<file path="src/rtl/regfile_snapshot_pkg.sv">
// Shared types for the register-file snapshot controller: restore FSM states
// and the slot-index width helper.
package regfile_snapshot_pkg;

   typedef enum logic {
      ST_IDLE  = 1'b0,
      ST_DRIVE = 1'b1
   } snap_state_t;

   // Width of a slot index; never less than one bit so ports stay legal.
   function automatic int slot_idx_w(input int nslots);
      return (nslots > 2) ? $clog2(nslots) : 1;
   endfunction

endpackage

</file>
<file path="src/rtl/regfile_snapshot_prio_enc.sv">
// Finds the lowest-index clear bit of a slot occupancy mask.
module regfile_snapshot_prio_enc
   import regfile_snapshot_pkg::*;
#(
   parameter int NSLOTS = 4,
   localparam int SW = slot_idx_w(NSLOTS)
) (
   input  logic [NSLOTS-1:0] mask,
   output logic [SW-1:0]     idx,
   output logic              found
);

   // Scan downward so the last assignment is the lowest clear bit.
   always_comb begin
      idx   = '0;
      found = 1'b0;
      for (int s = NSLOTS - 1; s >= 0; s--) begin
         if (!mask[s]) begin
            idx   = SW'(s);
            found = 1'b1;
         end
      end
   end

endmodule

</file>
<file path="src/rtl/regfile_snapshot_ctrl.sv">
// Snapshot/restore controller: captures register-file dumps into slots and
// replays a slot back into the register file for one cycle on request.
module regfile_snapshot_ctrl
   import regfile_snapshot_pkg::*;
#(
   parameter int DTYPE_W = 8,
   parameter int NREGS   = 2,
   parameter int NSLOTS  = 4,
   localparam int SW = slot_idx_w(NSLOTS),
   localparam int DW = NREGS * DTYPE_W
) (
   input  logic              clk,
   input  logic              reset,
   input  logic [DW-1:0]     snap_in,
   output logic [DW-1:0]     dump_data,
   output logic              dump_wr_en,
   input  logic              alloc_call,
   output logic              alloc_rdy,
   output logic [SW-1:0]     alloc_slot,
   input  logic              free_call,
   input  logic [SW-1:0]     free_slot,
   input  logic              restore_call,
   output logic              restore_rdy,
   input  logic [SW-1:0]     restore_slot,
   input  logic              restore_keep,
   output logic [NSLOTS-1:0] valid_mask,
   output logic              restore_err
);

   snap_state_t         state_reg;
   logic [NSLOTS-1:0]   valid_mask_reg;
   logic [NSLOTS-1:0]   valid_mask_next;
   logic [DW-1:0]       dump_data_reg;
   logic                dump_wr_en_reg;
   logic                restore_err_reg;
   logic [DW-1:0]       slot_mem_reg [NSLOTS];

   logic [SW-1:0]       free_idx;
   logic                free_found;
   logic                alloc_acc;
   logic                restore_acc;
   logic                restore_hit;
   logic                restore_miss;

   regfile_snapshot_prio_enc #(
      .NSLOTS (NSLOTS)
   ) u_prio_enc (
      .mask  (valid_mask_reg),
      .idx   (free_idx),
      .found (free_found)
   );

   assign alloc_rdy    = (state_reg == ST_IDLE) && free_found;
   assign restore_rdy  = (state_reg == ST_IDLE);
   assign alloc_slot   = free_found ? free_idx : '0;
   assign alloc_acc    = alloc_call && alloc_rdy;
   assign restore_acc  = restore_call && restore_rdy;
   assign restore_hit  = restore_acc && valid_mask_reg[restore_slot];
   assign restore_miss = restore_acc && !valid_mask_reg[restore_slot];

   // Clears first, then the alloc set: the alloc slot is always clear
   // pre-edge, so a free aimed at it is a no-op and must not cancel it.
   always_comb begin
      valid_mask_next = valid_mask_reg;
      if (free_call)
         valid_mask_next[free_slot] = 1'b0;
      if (restore_hit && !restore_keep)
         valid_mask_next[restore_slot] = 1'b0;
      if (alloc_acc)
         valid_mask_next[alloc_slot] = 1'b1;
   end

   // Slot storage is deliberately left out of reset.
   generate
      for (genvar gi = 0; gi < NSLOTS; gi++) begin : g_slot
         always_ff @(posedge clk) begin
            if (alloc_acc && (alloc_slot == SW'(gi)))
               slot_mem_reg[gi] <= snap_in;
         end
      end
   endgenerate

   always_ff @(posedge clk) begin
      if (reset) begin
         state_reg       <= ST_IDLE;
         valid_mask_reg  <= '0;
         dump_data_reg   <= '0;
         dump_wr_en_reg  <= 1'b0;
         restore_err_reg <= 1'b0;
      end else begin
         valid_mask_reg <= valid_mask_next;
         if (restore_miss)
            restore_err_reg <= 1'b1;
         case (state_reg)
            ST_IDLE: begin
               if (restore_hit) begin
                  state_reg      <= ST_DRIVE;
                  dump_data_reg  <= slot_mem_reg[restore_slot];
                  dump_wr_en_reg <= 1'b1;
               end
            end
            ST_DRIVE: begin
               state_reg      <= ST_IDLE;
               dump_data_reg  <= '0;
               dump_wr_en_reg <= 1'b0;
            end
            default: begin
               state_reg      <= ST_IDLE;
               dump_data_reg  <= '0;
               dump_wr_en_reg <= 1'b0;
            end
         endcase
      end
   end

   assign dump_data   = dump_data_reg;
   assign dump_wr_en  = dump_wr_en_reg;
   assign valid_mask  = valid_mask_reg;
   assign restore_err = restore_err_reg;

endmodule

</file>
<file path="config.mk">
export PLATFORM = asap7
export DESIGN_NAME = regfile_snapshot_ctrl
export DESIGN_NICKNAME = d
export VERILOG_FILES = /design/src/rtl/regfile_snapshot_pkg.sv /design/src/rtl/regfile_snapshot_prio_enc.sv /design/src/rtl/regfile_snapshot_ctrl.sv
export SDC_FILE = /design/constraint.sdc
export NUM_CORES = 1
export LEC_CHECK = 0
export BUFFER_PORTS_ARGS = -buffer_cell BUFx2_ASAP7_75t_R
export CELL_PAD_IN_SITES_DETAIL_PLACEMENT = 1
export CELL_PAD_IN_SITES_GLOBAL_PLACEMENT = 1
export CORE_MARGIN = 3
export CORE_UTILIZATION = 44
export CORNER = BC
export CTS_CLUSTER_SIZE = 16
export DETAILED_ROUTE_END_ITERATION = 16
export PLACE_DENSITY = 0.75
export SLEW_MARGIN = 20
export SYNTH_ARGS = -nofsm -noshare
export SYNTH_HDL_FRONTEND = slang
export SYNTH_SLANG_ARGS = --single-unit
export TNS_END_PERCENT = 1
</file>
<file path="constraint.sdc">
# times in ps, capacitances in fF
create_clock -name clk -period 404 [get_ports clk]
set_clock_uncertainty 5 [all_clocks]
set_input_delay 40.4 -clock clk [delete_from_list [all_inputs] [get_ports clk]]
set_output_delay 40.4 -clock clk [all_outputs]
set_load 2 [all_outputs]
</file>
==> out/metrics.yaml <==
ys_async_sr_fraction_pct: 0
nets: 525
fmax_ghz: 4.240
vias_per_cell: 6.648
row_count: 42
cts_buffer_depth: 2
routed_wl_um: 1217
boundaryPins: 52
path_max_fanout: 26
synthSimpleGateAreaFrac_pct: 21.50
max_slew_margin_pct: 60.46
hold_class: "primary input to register"
power_density_nw_per_um2: 14360
drive_above_1_share_pct: 30.16
core_area_um2: 131.0
grt_overflow: 0
area_growth_pct: 10.63
syn_inst: 455
setup_viol: 0
drc: 0
cts_buffers: 9
crit_type: "register to register"
drt_iter0_drc: 98
finalPower_w: 0.0009415
max_cap_violations: 0
cp-start-kind: "register"
grt_setup_unrepaired: "no"
cpMostUsedCell: "BUFx3"
critPathSlowestCell: "AND4x1"
synthesis.nets: 481
yosys_warnings: 1
dpl.hpwl_um: 869.3
drt-pass1-iter-count: 4
grt_max_degree: 52
largest_reg_flops: 64
hold_viol: 0
placed_cells_incl_taps: 560
run_status: "finished clean"
synth_seq_cells: 87
ctsResizeCount: 0
drv_slew: 0
worst_path_largest_cell_delay_ps: 76
synth-adder-area-share_pct: 0
crit_required_ps: 446
cts_setup_buffers: 0
drtAntennaViolNets: 0
placed_area_um2: 62.94
avgSynthCellArea_um2: 0.1303
path_cells: "BUFx3 > AND4x1 > BUFx3 > NOR2x1 > AO21x1"
cts_tree: "done"
numClockSinks: 87
clkLatencyLatePin_ps: 49
dr_total_vias: 3909
crit_path_end_kind: "register"
instances_no_fill: 588
numPortBuffers: 51
grt_pass1_wl_um: 1919
crit_arrival_ps: 278
path_delay_family: "simple AND/OR/NAND/NOR gates"
initial_utilization_pct: 45.23
worstMarginPinSlew_ps: 126.5
dieArea_um2: 310.0
wl_per_cell_um: 2.070
gp_congestion: 0.5264
yosysUniqueCellTypes: 27
die_w_um: 17.61
fin_ws_ps: 168.1
root_buffer: "BUFx4"
grt_pass1_vias: 3723
synth_compound_area_share_pct: 27.23
grt_use_total_pct: 4.862
synth_comb_area_leader: "compound AO/OA/AOI/OAI gates"
leakagePower_nw: 38.11
synth_seq_area_share_pct: 42.80
h-tree-depth: 3
min_period_ps: 235.9
dp_slack_ps: 143.2
synth_area_um2: 59.27
path_clk_slew_ps: 21
final_cell_area_um2: 65.57
synth_xor_area_share_pct: 0
vdd_ir_drop_max_mv: 4.106
die_h_um: 17.61
synth-main-ff-cell: "DFFHQNx1"
worst-path-buf-inv: 2
antenna_cells: 0
finalCritPeriodShare_pct: 58.38
finalSetupTns_ps: 0
rrSetupSlack_ps: 168
## cells in the mapped netlist (2+ instances only)
library cell / instances / area share (%)
BUFx3: 7 / 1.0
INVx1: 43 / 3.2
OA211x2: 14 / 2.8
OAI21x1: 14 / 2.8
AND2x2: 22 / 3.2
OR2x2: 13 / 1.9
INVx2: 2 / 0.20
BUFx2: 25 / 3.1
OR3x1: 4 / 0.59
AO211x2: 11 / 4.3
AO21x1: 79 / 12
OR5x1: 2 / 0.39
BUFx6f: 4 / 0.98
NAND2x1: 21 / 3.1
AOI21x1: 5 / 0.98
AND3x1: 4 / 0.59
OA21x2: 3 / 0.52
AO221x1: 3 / 0.74
AO32x1: 15 / 3.0
NOR2x1: 67 / 9.9
AND4x1: 5 / 0.86
DFFHQNx1: 87 / 43
## final cells by class
class	instances	area, um2
inverter	45	1.997
multi-input combinational	287	28.88
clock inverter	3	0.2916
timing repair buffer	69	5.118
sequential	87	25.37
tap	84	2.449
fill	886	65.48
clock buffer	13	1.458
## kinds of logic (layout without fill, tap and decap cells)
kind of cell / count (synthesis) / in the layout
flip-flops: 87 / 87
buffers and inverters: 81 / 130
AND/OR/NAND/NOR: 141 / 141
AO/OA/AOI/OAI: 146 / 146
## cells in the final DEF (no fill, tap or decap), types with 6 or more instances in the layout
cell type,instances
BUFx4,9
BUFx3,6
AO32x1,15
OR2x2,13
AND2x2,22
NAND2x1,21
AO211x2,11
OAI21x1,14
NOR2x1,67
BUFx2,64
AO21x1,79
INVx1,43
OA211x2,14
DFFHQNx1,87
## report_power, final
part           internal (W)  switching [W]
combinational      0.000135       0.000101
clock             0.0000906       0.000116
sequential         0.000446      0.0000531
total              0.000671       0.000270
## stage by stage
stage	hold WS (ps)	util (%)
after floorplan	38.98	-
after global placement	39.88	48.03
after detailed placement	41.30	48.03
after CTS	0.1901	49.37
after global routing	0.5474	50.03
final	2.824	50.03
## what timing repair did
action / in CTS / in global routing
endpoints found under the setup margin: 0 / 0
hold endpoints to repair: 0 / 28
hold buffers: 0 / 12
## worst paths after layout
kind                             startpoint                   to  cells after the start
worst min register to register   dump_wr_en           dump_wr_en                      3
worst min-delay path            snap_in[10]  slot_mem_reg[2][10]                      2
worst max register to register    state_reg   slot_mem_reg[1][8]                      5
worst max-delay path              state_reg   slot_mem_reg[1][8]                      5
## metal layers
layer | routed length [um] | vias to the layer above | share of wire [%] | track usage [%]
M1 | - | 1613 | - | -
M2 | 526 | 2109 | 43 | 11.09
M3 | 528 | 143 | 43 | 8.668
M4 | 104 | 44 | 8.5 | 2.003
M5 | 57 | 0 | 4.7 | 2.069
M6 | 0 | 0 | 0 | 0
M7 | 0 | - | 0 | 0
Note: power is estimated with default switching activity, not from simulation.
